`src/rtl/mem_port_arbiter_pkg.sv`:
```
// Shared constants and the round-robin pick function for the three-port memory arbiter.
package mem_arb_pkg;

    localparam int NREQ       = 3;
    localparam int PRIO_RR    = 0;
    localparam int PRIO_FIXED = 1;

    // Search order is last+1, last+2, last; walking it backwards lets the nearest hit win.
    function automatic logic [NREQ-1:0] rr_pick(input logic [NREQ-1:0] req, input logic [1:0] last);
        logic [NREQ-1:0] g;
        logic [1:0]      sel;
        g = '0;
        for (int k = NREQ; k >= 1; k--) begin
            sel = 2'((int'(last) + k) % NREQ);
            if (req[sel]) begin
                g      = '0;
                g[sel] = 1'b1;
            end
        end
        return g;
    endfunction

endpackage

```
`src/rtl/mem_port_arbiter_rr_arb3.sv`:
```
// Three-way grant logic: round-robin with a last-winner pointer, or fixed priority 0 > 1 > 2.
import mem_arb_pkg::*;

module rr_arb3 #(
    parameter int PRIO_MODE = PRIO_RR
) (
    input  logic            clk,
    input  logic            rst,
    input  logic [NREQ-1:0] req,
    output logic [NREQ-1:0] gnt
);

    logic [1:0]      last;
    logic [NREQ-1:0] pick;

    always_comb begin
        if (PRIO_MODE == PRIO_FIXED)
            pick = req & (~req + NREQ'(1));
        else
            pick = rr_pick(req, last);
        gnt = rst ? '0 : pick;
    end

    // Reset value 2 makes requester 0 the first winner after reset.
    always_ff @(posedge clk) begin
        if (rst) begin
            last <= 2'd2;
        end else if (PRIO_MODE == PRIO_RR) begin
            case (gnt)
                3'b001:  last <= 2'd0;
                3'b010:  last <= 2'd1;
                3'b100:  last <= 2'd2;
                default: last <= last;
            endcase
        end
    end

endmodule

```
`src/rtl/mem_port_arbiter.sv`:
```
// Shares one single-port sync RAM between three requesters; routes read data back
// to the granted requester one cycle later and counts contention cycles.
import mem_arb_pkg::*;

module mem_port_arbiter #(
    parameter int WIDTH     = 8,
    parameter int ADDR_W    = 4,
    parameter int PRIO_MODE = 0,
    parameter int CNT_W     = 16
) (
    input  logic                     clk,
    input  logic                     rst,
    input  logic [NREQ-1:0]          req,
    input  logic [NREQ-1:0]          we,
    input  logic [NREQ*ADDR_W-1:0]   addr,
    input  logic [NREQ*WIDTH-1:0]    wdata,
    output logic [NREQ-1:0]          gnt,
    output logic [NREQ-1:0]          rvalid,
    output logic [WIDTH-1:0]         rdata,
    output logic                     mem_en,
    output logic                     mem_we,
    output logic [ADDR_W-1:0]        mem_addr,
    output logic [WIDTH-1:0]         mem_wdata,
    input  logic [WIDTH-1:0]         mem_rdata,
    output logic [CNT_W-1:0]         conflict_cnt
);

    logic [NREQ-1:0] rd_owner;
    logic            multi_req;

    rr_arb3 #(.PRIO_MODE(PRIO_MODE)) u_arb (
        .clk (clk),
        .rst (rst),
        .req (req),
        .gnt (gnt)
    );

    always_comb begin
        mem_en    = |gnt;
        mem_we    = 1'b0;
        mem_addr  = '0;
        mem_wdata = '0;
        for (int i = 0; i < NREQ; i++) begin
            if (gnt[i]) begin
                mem_we    = we[i];
                mem_addr  = addr[i*ADDR_W +: ADDR_W];
                mem_wdata = wdata[i*WIDTH +: WIDTH];
            end
        end
    end

    assign multi_req = ($countones(req) >= 2);

    always_ff @(posedge clk) begin
        if (rst) begin
            rd_owner     <= '0;
            conflict_cnt <= '0;
        end else begin
            rd_owner <= gnt & ~we;
            if (multi_req && conflict_cnt != '1)
                conflict_cnt <= conflict_cnt + CNT_W'(1);
        end
    end

    assign rvalid = rd_owner;
    // The RAM output is only meaningful for the cycle after a read; blank it otherwise.
    assign rdata  = (|rd_owner && !rst) ? mem_rdata : '0;

endmodule

```
`config.mk`:
```
export PLATFORM = ihp-sg13g2
export DESIGN_NAME = mem_port_arbiter
export DESIGN_NICKNAME = d
export VERILOG_FILES = /design/src/rtl/mem_port_arbiter_pkg.sv /design/src/rtl/mem_port_arbiter_rr_arb3.sv /design/src/rtl/mem_port_arbiter.sv
export SDC_FILE = /design/constraint.sdc
export NUM_CORES = 1
export LEC_CHECK = 0
export ABC_CLOCK_PERIOD_IN_PS = 4340
export BUFFER_PORTS_ARGS = -buffer_cell sg13g2_buf_2
export CAP_MARGIN = 25
export CORE_MARGIN = 20
export CORE_UTILIZATION = 50
export DETAILED_ROUTE_END_ITERATION = 7
export PLACE_DENSITY = 0.91
export REMOVE_ABC_BUFFERS = 1
export SLEW_MARGIN = 5
export SYNTH_ARGS = -nofsm -noshare
export SYNTH_HDL_FRONTEND = slang
export SYNTH_SLANG_ARGS = --single-unit
```
`constraint.sdc`:
```
create_clock -name clk -period 4.34 [get_ports clk]
set_input_delay 1.302 -clock clk [delete_from_list [all_inputs] [get_ports clk]]
set_output_delay 1.302 -clock clk [all_outputs]
set_load 0.01 [all_outputs]
```
==> impl_metrics.tcl, run 1 <==
set metrics [dict create \
    critical_path_peak_fanout 8 \
    fin_worst_skew_ns 0.00766 \
    rows 18 \
    hp-class "flop to flop" \
    fmax_mhz 277 \
    num_antenna_cells 0 \
    path_class "input pin to output pin" \
    drv_cap 0 \
    pwr-share-seq_pct 62.8 \
    muxShareOfSynthArea_pct 5.33 \
    syn2layout_area_growth_pct 38.0 \
    startpoint "req[0]" \
    cts_setup_buffers 0 \
    r2r-start "conflict_cnt[11]" \
    clock-root-buffer "buf_4" \
    max-vdd-ir-drop_mv 1.57 \
    vias_per_cell 5.51 \
    synth_simple_gate_area_share_pct 28.5 \
    wire_per_inst_um 22.9 \
    cts-htree-levels 2 \
    path_clk_slew_ns 0.04 \
    cp.required_ns 3.04 \
    ys_seq_area_share_pct 37.8 \
    dr.pass1.iters 4 \
    p_clk_share_pct 20.4 \
    hold_viol_final 0 \
    routed_wl_mm 7.22 \
    p_sw_share_pct 19.4 \
    insertion_delay_ns 0.19 \
    syn_inst 193 \
    grt.total_usage_pct 7.83 \
    gp_congestion 0.486 \
    vias 1736 \
    drtAntennaViolNets 0 \
    die_h_um 114 \
    switchingPower_uw 83.2 \
    taps 0 \
    rsz0062_at_grt "false" \
    synth-compound-area-share_pct 18.7 \
    crit_path_start_kind "input pin" \
    post_cts_resized 0 \
    hpwl_mm 6.13 \
    setup_tns_ns 0 \
    grt_pass1_vias 1596 \
    synth-xor-area-share_pct 0 \
    endpoint "mem_wdata[1]" \
    worst-r2r-setup-slack_ns 3.14 \
    end_kind "output pin" \
    synth_comb_area_leader "simple AND/OR/NAND/NOR gates" \
    p_leak_uw 0.0976 \
    cts_tree "done" \
    portBuffers 95 \
    p_int_uw 347 \
    synth_area_um2 2720 \
    coreArea_um2 5000 \
    antenna_found_initial 0 \
    drive_gt1_share_pct 32.1 \
    period_share_pct 83.3 \
    p_total_uw 430 \
    synth_seq_cells 21 \
    drv_fanout 0 \
    yosys_warnings 1 \
    num_io_pins 96 \
    fin_crit_ns 3.61 \
    die_w_um 114 \
    final_util_pct 75.2 \
    nNetsFinal 366 \
    initial_utilization_pct 54.5 \
    cts_sinks 21 \
    cts_buffers 5 \
    status "complete, no violations" \
    arrival_ns 2.31 \
    drtIter0Drc 95 \
    r2r_end "conflict_cnt[1]" \
    powerDensity_nw_per_um2 114 \
    max-clock-path-buffers 2 \
    drc 0 \
    dieArea_um2 12900 \
    grt_overflow 0 \
    slew_headroom_pct 87.6 \
    grt_max_degree 9 \
    hold_buffers 0 \
    grt_first_pass_wirelength_mm 10.9 \
    avgSynthCellArea_um2 14.1 \
    tightest_slew_ns 0.312 \
    report.final.slew_viol_count 0 \
    reg2reg_depth 5 \
    finalSetupViolations 0 \
    power_frac_comb_pct 16.9 \
    ys_types 28 \
]
-- worst max-delay path, cell delays in order --
cell and delay [ns]:
buf_2 0.09, or2_1 0.17, a221oi_1 0.25, buf_1 0.22, a22oi_1 0.11, o21ai_1 0.06
buf_2 0.11
-- synth_stat cells --
cell | count | area (um^2)
mux2_1 | 8 | 145
a22oi_1 | 14 | 152
a21oi_1 | 6 | 54.4
nor4_1 | 2 | 21.8
nand2_1 | 5 | 36.3
or3_1 | 3 | 38.1
nor2_1 | 11 | 79.8
nor3_1 | 6 | 54.4
buf_2 | 4 | 36.3
and4_2 | 1 | 16.3
buf_1 | 4 | 29.0
o21ai_1 | 20 | 181
buf_4 | 2 | 29.0
nand2b_1 | 6 | 54.4
buf_8 | 2 | 47.2
nor2b_1 | 14 | 127
or2_1 | 3 | 27.2
and2_1 | 10 | 90.7
nand4_1 | 5 | 54.4
or4_1 | 1 | 14.5
dfrbpq_1 | 21 | 1030
and4_1 | 4 | 58.1
a21o_1 | 5 | 63.5
inv_1 | 21 | 114
nand3_1 | 7 | 63.5
tiehi | 1 | 7.26
and3_1 | 3 | 38.1
a221oi_1 | 4 | 58.1
-- flip-flops by register name, indices dropped and copies added (netlist names) --
register / count
conflict_cnt: 16
rvalid: 3
u_arb.last: 2
-- cells by family (layout without fill, tap and decap cells) --
kind of cell           count (synthesis)  count (layout)
buffers and inverters                 33             135
and+or+nand+nor                       81              81
other                                  1              21
DFF                                   21              21
muxes                                  8               8
AOI/OAI and AO/OA                     49              49
-- cell usage in the layout, fill, tap and decap left out --
master,netlist,layout
nand4_1,5,5
and3_1,3,3
and2_1,10,10
tiehi,1,21
or3_1,3,3
mux2_1,8,8
nand2b_1,6,6
nor2b_1,14,14
nor3_1,6,6
and4_2,1,1
a221oi_1,4,4
nand3_1,7,7
nand2_1,5,5
inv_1,21,24
dfrbpq_1,21,21
or2_1,3,3
buf_2,4,95
or4_1,1,1
a21oi_1,6,6
buf_1,4,11
nor2_1,11,11
and4_1,4,4
buf_4,2,5
o21ai_1,20,20
nor4_1,2,2
a21o_1,5,5
a22oi_1,14,14
-- through the flow --
step | hold WS [ns] | cell area, um^2 | cells | setup WS [ns]
finish | 0.347 | 3760 | 315 | 0.726
global route | 0.373 | 3760 | 315 | 0.631
CTS | 0.344 | 3760 | 315 | 0.726
detailed placement | 0.328 | 3670 | 307 | 0.730
global placement | 0.329 | 3670 | 307 | 0.757
floorplan | 0.318 | 2730 | 201 | 0.616
-- metal layers --
metal / vias to the layer above / GRT usage, % / wire length [um]
Metal2: 766 / 23.3 / 4260
Metal4: 0 / 0 / 409
Metal5: - / 0 / 0
Metal1: 915 / - / -
Metal3: 55 / 9.78 / 2560
-- worst min-delay path by stage --
stage | cells past startpoint | from | end | slack [ns]
after floorplan | 2 | conflict_cnt[7] | conflict_cnt[7] | 0.32
after global placement | 2 | conflict_cnt[8] | conflict_cnt[8] | 0.33
after detailed placement | 2 | conflict_cnt[7] | conflict_cnt[7] | 0.33
final | 2 | conflict_cnt[7] | conflict_cnt[7] | 0.35
after CTS | 2 | conflict_cnt[7] | conflict_cnt[7] | 0.34
after global routing | 2 | conflict_cnt[8] | conflict_cnt[8] | 0.37
-- area by class of cell --
type	count	area, um^2
multi-input combinational	138	1430
fill	249	1240
sequential	21	1030
clock inverter	3	16.3
inverter	21	114
timing repair buffer	106	942
clock buffer	5	72.6
tie	21	152
-- power by group through the flow --
stage | clock network (uW) | registers, uW | logic (uW)
after detailed placement | 0 | 273 | 72.1
after CTS | 90.5 | 270 | 72.4
after floorplan | 0 | 273 | 31.7
after global placement | 0 | 273 | 70.3
final | 87.5 | 270 | 72.6
after global routing | 99.3 | 270 | 79.9
Note: power is estimated with default switching activity, not from simulation.
==> run 2: changes to the inputs <==
--- a/config.mk
+++ b/config.mk
@@ -5,13 +5,14 @@
 export SDC_FILE = /design/constraint.sdc
 export NUM_CORES = 1
 export LEC_CHECK = 0
-export ABC_CLOCK_PERIOD_IN_PS = 4340
+export ABC_AREA = 1
+export ABC_CLOCK_PERIOD_IN_PS = 3000
 export BUFFER_PORTS_ARGS = -buffer_cell sg13g2_buf_2
 export CAP_MARGIN = 25
 export CORE_MARGIN = 20
-export CORE_UTILIZATION = 50
+export CORE_UTILIZATION = 42
 export DETAILED_ROUTE_END_ITERATION = 7
-export PLACE_DENSITY = 0.91
+export PLACE_DENSITY = 0.82
 export REMOVE_ABC_BUFFERS = 1
 export SLEW_MARGIN = 5
 export SYNTH_ARGS = -nofsm -noshare
==> constraint.sdc (replaced) <==
create_clock -name clk -period 3 [get_ports clk]
set_input_delay 0.9 -clock clk [delete_from_list [all_inputs] [get_ports clk]]
set_output_delay 0.9 -clock clk [all_outputs]
set_load 0.01 [all_outputs]
==> impl_metrics.tcl, run 2 <==
set metrics [dict create \
    status "complete, no violations" \
    fin_cells 353 \
    layout_commonest_cell "buf_2" \
    slew_headroom_pct 86.7 \
    max-clock-path-buffers 2 \
    slowest_delay_ns 0.15 \
    period_share_pct 95.1 \
    syn2layout_area_growth_pct 39.3 \
    taps 0 \
    hold_viol_final 0 \
    cts_buffers 5 \
    p_int_uw 553 \
    pwr-share-seq_pct 54.4 \
    p_sw_share_pct 25.6 \
    wl_metal4_um 123 \
    setup_tns_ns 0 \
    coreArea_um2 6100 \
    reg2reg_depth 9 \
    crit_path_start_kind "input pin" \
    synth_seq_cells 21 \
    path_class "input pin to output pin" \
    p_total_uw 744 \
    drive_gt1_share_pct 31.4 \
    fin_crit_ns 2.85 \
    yosys.area.top_type "dfrbpq_1" \
    arrival_ns 1.95 \
    syn_inst 229 \
    hold_buffers 0 \
    path_clk_slew_ns 0.04 \
    nFillCells 347 \
    finalSetupViolations 0 \
    cts_setup_buffers 0 \
    synth_area_um2 2770 \
    worstPathCellList "buf_2, nand3_1, nand2_1, a21oi_1, nand3_1, nand2_1, nand2_1, inv_1, buf_2, nand2_1, nand3_1, buf_2" \
    synth_top_cell_area_share_pct 37.2 \
    grt_first_pass_wirelength_mm 11.2 \
    dp_cells 345 \
    die_h_um 121 \
    crit_slowest_cell "inv_1" \
    max-vdd-ir-drop_mv 2.41 \
    grt.total_usage_pct 6.88 \
    drv_fanout 0 \
    initial_utilization_pct 45.4 \
    dp_slack_ns 0.158 \
    num_antenna_cells 0 \
    r2r-start "conflict_cnt[1]" \
    drc 0 \
    whs_path_depth 2 \
    die_w_um 121 \
    regMostFlops "conflict_cnt" \
    grt_pass1_vias 1779 \
    routed_wl_mm 7.40 \
    drtAntennaViolNets 0 \
    end_kind "output pin" \
    cts_sinks 21 \
    cp_common_cell "nand2_1" \
    portBuffers 95 \
    nNetsFinal 404 \
    netlist_top_cells_count "nand2_1 (66), nand3_1 (35), inv_1 (30)" \
    whs_ns 0.317 \
    vias 1754 \
    r2r_end "conflict_cnt[10]" \
    powerDensity_nw_per_um2 193 \
    grt_overflow 0 \
    vias_per_cell 4.97 \
    ys_types 21 \
    grt_max_degree 9 \
    tightest_slew_ns 0.333 \
    wirelength_metal2_mm 4.14 \
    hpwl_mm 6.30 \
    final_cell_mix "buf_2 (98), nand2_1 (66), nand3_1 (35)" \
    power_frac_comb_pct 28.1 \
    antenna_found_initial 0 \
    post_cts_resized 0 \
    cp.required_ns 2.10 \
    yosysMostFrequentCell "nand2_1" \
    critical_path_peak_fanout 8 \
    gp_congestion 0.577 \
    rows 20 \
    hp-class "flop to flop" \
    dieArea_um2 14700 \
    wire_per_inst_um 21.0 \
    drtIter0Drc 137 \
    insertion_delay_ns 0.19 \
    switchingPower_uw 191 \
    hold_end "u_arb.last[0]" \
    setup_slack_ns 0.148 \
    netlist_top_cells_area "dfrbpq_1 (37%), nand2_1 (17%), nand3_1 (11%), inv_1 (5.9%), a21oi_1 (4.9%)" \
    p_clk_share_pct 17.5 \
    largest_reg_flops 16 \
    clock-root-buffer "buf_4" \
    drv_cap 0 \
    dr.pass1.iters 4 \
    fmax_mhz 351 \
    p_leak_uw 0.157 \
    cts-htree-levels 2 \
    avgSynthCellArea_um2 12.1 \
    worst-r2r-setup-slack_ns 1.20 \
    fin_worst_skew_ns 0.00458 \
    cts_tree "done" \
    num_io_pins 96 \
    min_from "u_arb.last[0]" \
    ys.flop_type "dfrbpq_1" \
    report.final.slew_viol_count 0 \
    dr_wl_metal3_mm 3.13 \
    rsz0062_at_grt "false" \
    yosys_warnings 1 \
    ys_seq_area_share_pct 37.2 \
]
[run 2: cell count changes in the layout (fill, tap and decap cells not counted), sizes merged, moves of 6 or more]
cell,change
nand3,+28
a21oi,+10
o21ai,-17
nand2,+63
a22oi,-14
inv,+9
mux2,-8
and2,-10
nor3,+6
xnor2,+7
[run 2: final cells by class]
cell class	count	area, um^2	area share (%)
sequential	21	1030	26.7
clock buffer	5	72.6	1.88
inverter	30	163	4.24
timing repair buffer	104	933	24.2
multi-input combinational	169	1490	38.6
clock inverter	3	16.3	0.424
tie	21	152	3.95
[run 2: metrics by stage]
step / instance area, um^2 / utilization (%)
after floorplan: 2830 / -
after global placement: 3770 / 61.8
after detailed placement: 3770 / 61.8
after CTS: 3860 / 63.2
after global routing: 3860 / 63.2
final: 3860 / 63.2
[run 2: logic make-up (layout without fill, tap and decap cells)]
logic type	Yosys count	in the layout	synth area share, %
flops	21	21	37.2
compound gates	19	19	6.43
simple gates	142	142	43.2
buf+inv	38	142	8.72
other cells	1	21	0.262
xor+xnor	8	8	4.20
[run 2: worst max-delay path: cells and delay by family]
| kind | cells | cell delay (ns) |
|---|---|---|
| AO/OA/AOI/OAI | 1 | 0.10 |
| buffers and inverters | 4 | 0.47 |
| AND/OR/NAND/NOR | 7 | 0.48 |
[run 2: worst max-delay path by stage]
stage / from / slack [ns] / endpoint
global route: req[0] / 0.03 / mem_wdata[7]
detailed placement: req[0] / 0.16 / mem_addr[3]
floorplan: req[0] / 0.47 / mem_addr[0]
CTS: req[0] / 0.15 / mem_addr[3]
finish: req[0] / 0.15 / mem_addr[3]
global placement: req[0] / 0.17 / mem_addr[3]
[run 2: metal layers]
layer	vias to the layer above	global-route usage, %	part of all wire (%)
Metal1	974	-	-
Metal2	755	18.0	56
Metal3	25	10.5	42
Metal4	0	0	1.7
Metal5	-	0	0
[run 2: power groups by stage]
stage	Clock, uW	Combinational, uW	Sequential, uW
2_1_floorplan	0	104	408
3_3_place_gp	0	208	409
3_5_place_dp	0	210	409
4_1_cts	133	211	404
5_1_grt	146	231	405
6_report	130	209	404
==> run 3: changes to the inputs <==
--- a/config.mk
+++ b/config.mk
@@ -12,6 +12,7 @@
 export CORE_MARGIN = 20
 export CORE_UTILIZATION = 42
 export DETAILED_ROUTE_END_ITERATION = 7
+export MAX_ROUTING_LAYER = Metal4
 export PLACE_DENSITY = 0.82
 export REMOVE_ABC_BUFFERS = 1
 export SLEW_MARGIN = 5
==> impl_metrics.tcl, run 3 (synthesized netlist as in run 2, its figures left out) <==
set metrics [dict create \
    p_leak_uw 0.157 \
    grt.total_usage_pct 9.58 \
    drv_cap 0 \
    antenna_found_initial 0 \
    cts_sinks 21 \
    drc 0 \
    period_share_pct 95.1 \
    drv_fanout 0 \
    clock-root-buffer "buf_4" \
    wire_per_inst_um 21.0 \
    die_w_um 121 \
    cts_setup_buffers 0 \
    routed_wl_mm 7.40 \
    wirelength_metal2_mm 4.17 \
    setup_tns_ns 0 \
    finalSetupViolations 0 \
    insertion_delay_ns 0.19 \
    taps 0 \
    cts_buffers 5 \
    p_int_uw 553 \
    hpwl_mm 6.30 \
    nNetsFinal 404 \
    portBuffers 95 \
    crit_path_start_kind "input pin" \
    hold_buffers 0 \
    hold_viol_final 0 \
    p_sw_share_pct 25.6 \
    fin_worst_skew_ns 0.00511 \
    vias_per_cell 4.97 \
    layout_commonest_cell "buf_2" \
    cts-htree-levels 2 \
    regMostFlops "conflict_cnt" \
    end_kind "output pin" \
    setup_slack_ns 0.147 \
    grt_pass1_vias 1788 \
    drtIter0Drc 127 \
    drtAntennaViolNets 0 \
    vias 1755 \
    dieArea_um2 14700 \
    fin_crit_ns 2.85 \
    p_clk_share_pct 17.5 \
    grt_overflow 0 \
    cp.required_ns 2.10 \
    initial_utilization_pct 45.4 \
    critical_path_peak_fanout 8 \
    power_frac_comb_pct 28.1 \
    report.final.slew_viol_count 0 \
    syn2layout_area_growth_pct 39.3 \
    dr_wl_metal3_mm 3.10 \
    max-clock-path-buffers 2 \
    slew_headroom_pct 87.0 \
    dp_slack_ns 0.158 \
    gp_congestion 0.722 \
    cts_tree "done" \
    status "complete, no violations" \
    num_antenna_cells 0 \
    die_h_um 121 \
    num_io_pins 96 \
    powerDensity_nw_per_um2 193 \
    coreArea_um2 6100 \
    largest_reg_flops 16 \
    fmax_mhz 350 \
    grt_max_degree 9 \
    drive_gt1_share_pct 31.4 \
    hp-class "flop to flop" \
    max-vdd-ir-drop_mv 2.40 \
    post_cts_resized 0 \
    switchingPower_uw 190 \
    nFillCells 347 \
    dr.pass1.iters 4 \
    rows 20 \
    wl_metal4_um 136 \
    path_clk_slew_ns 0.04 \
    path_class "input pin to output pin" \
    rsz0062_at_grt "false" \
    arrival_ns 1.95 \
    grt_first_pass_wirelength_mm 11.2 \
    pwr-share-seq_pct 54.4 \
    tightest_slew_ns 0.326 \
    final_cell_mix "buf_2 (98), nand2_1 (66), nand3_1 (35)" \
]
run 3: cell counts in the layout (fill, tap and decap cells not counted):
Identical to the previous run, type by type.
run 3: per-layer routing:
metal / share of wire, % / track usage (%) / vias to the layer above
Metal5: 0 / - / -
Metal4: 1.8 / 0 / 0
Metal3: 42 / 10.5 / 36
Metal2: 56 / 18.0 / 744
Metal1: - / - / 975
run 3: final timing paths:
kind                   start          endpoint  slack (ns)  cells past startpoint
min            u_arb.last[0]     u_arb.last[0]        0.32                      2
max                   req[0]       mem_addr[3]        0.15                     12
min reg2reg    u_arb.last[0]     u_arb.last[0]        0.32                      2
max reg2reg  conflict_cnt[1]  conflict_cnt[10]        1.21                      9
run 3: power groups by stage:
| stage | sequential (uW) | clock [uW] | combinational, uW |
|---|---|---|---|
| detailed placement | 409 | 0 | 210 |
| CTS | 404 | 133 | 211 |
| global placement | 409 | 0 | 208 |
| floorplan | 408 | 0 | 104 |
| finish | 404 | 130 | 209 |
| global route | 405 | 146 | 231 |
run 3: final cells by class:
| type | instances | area [um^2] | share of cell area (%) |
|---|---|---|---|
| Sequential cell | 21 | 1030 | 26.7 |
| Multi-Input combinational cell | 169 | 1490 | 38.6 |
| Tie cell | 21 | 152 | 3.95 |
| Clock inverter | 3 | 16.3 | 0.424 |
| Timing Repair Buffer | 104 | 933 | 24.2 |
| Clock buffer | 5 | 72.6 | 1.88 |
| Inverter | 30 | 163 | 4.24 |
run 3: critical path, stage by stage:
cell and delay, ns:
buf_2 0.08, nand3_1 0.06, nand2_1 0.07, a21oi_1 0.10
nand3_1 0.09, nand2_1 0.05, nand2_1 0.10, inv_1 0.15
buf_2 0.15, nand2_1 0.06, nand3_1 0.05, buf_2 0.09
run 3: per-stage QoR:
step / cell area, um^2 / utilization, % / instances / hold slack (ns) / total power [uW]
floorplan: 2830 / - / 241 / 0.286 / 512
global placement: 3770 / 61.8 / 345 / 0.304 / 617
detailed placement: 3770 / 61.8 / 345 / 0.308 / 619
CTS: 3860 / 63.2 / 353 / 0.320 / 748
global route: 3860 / 63.2 / 353 / 0.346 / 782
finish: 3860 / 63.2 / 353 / 0.317 / 743
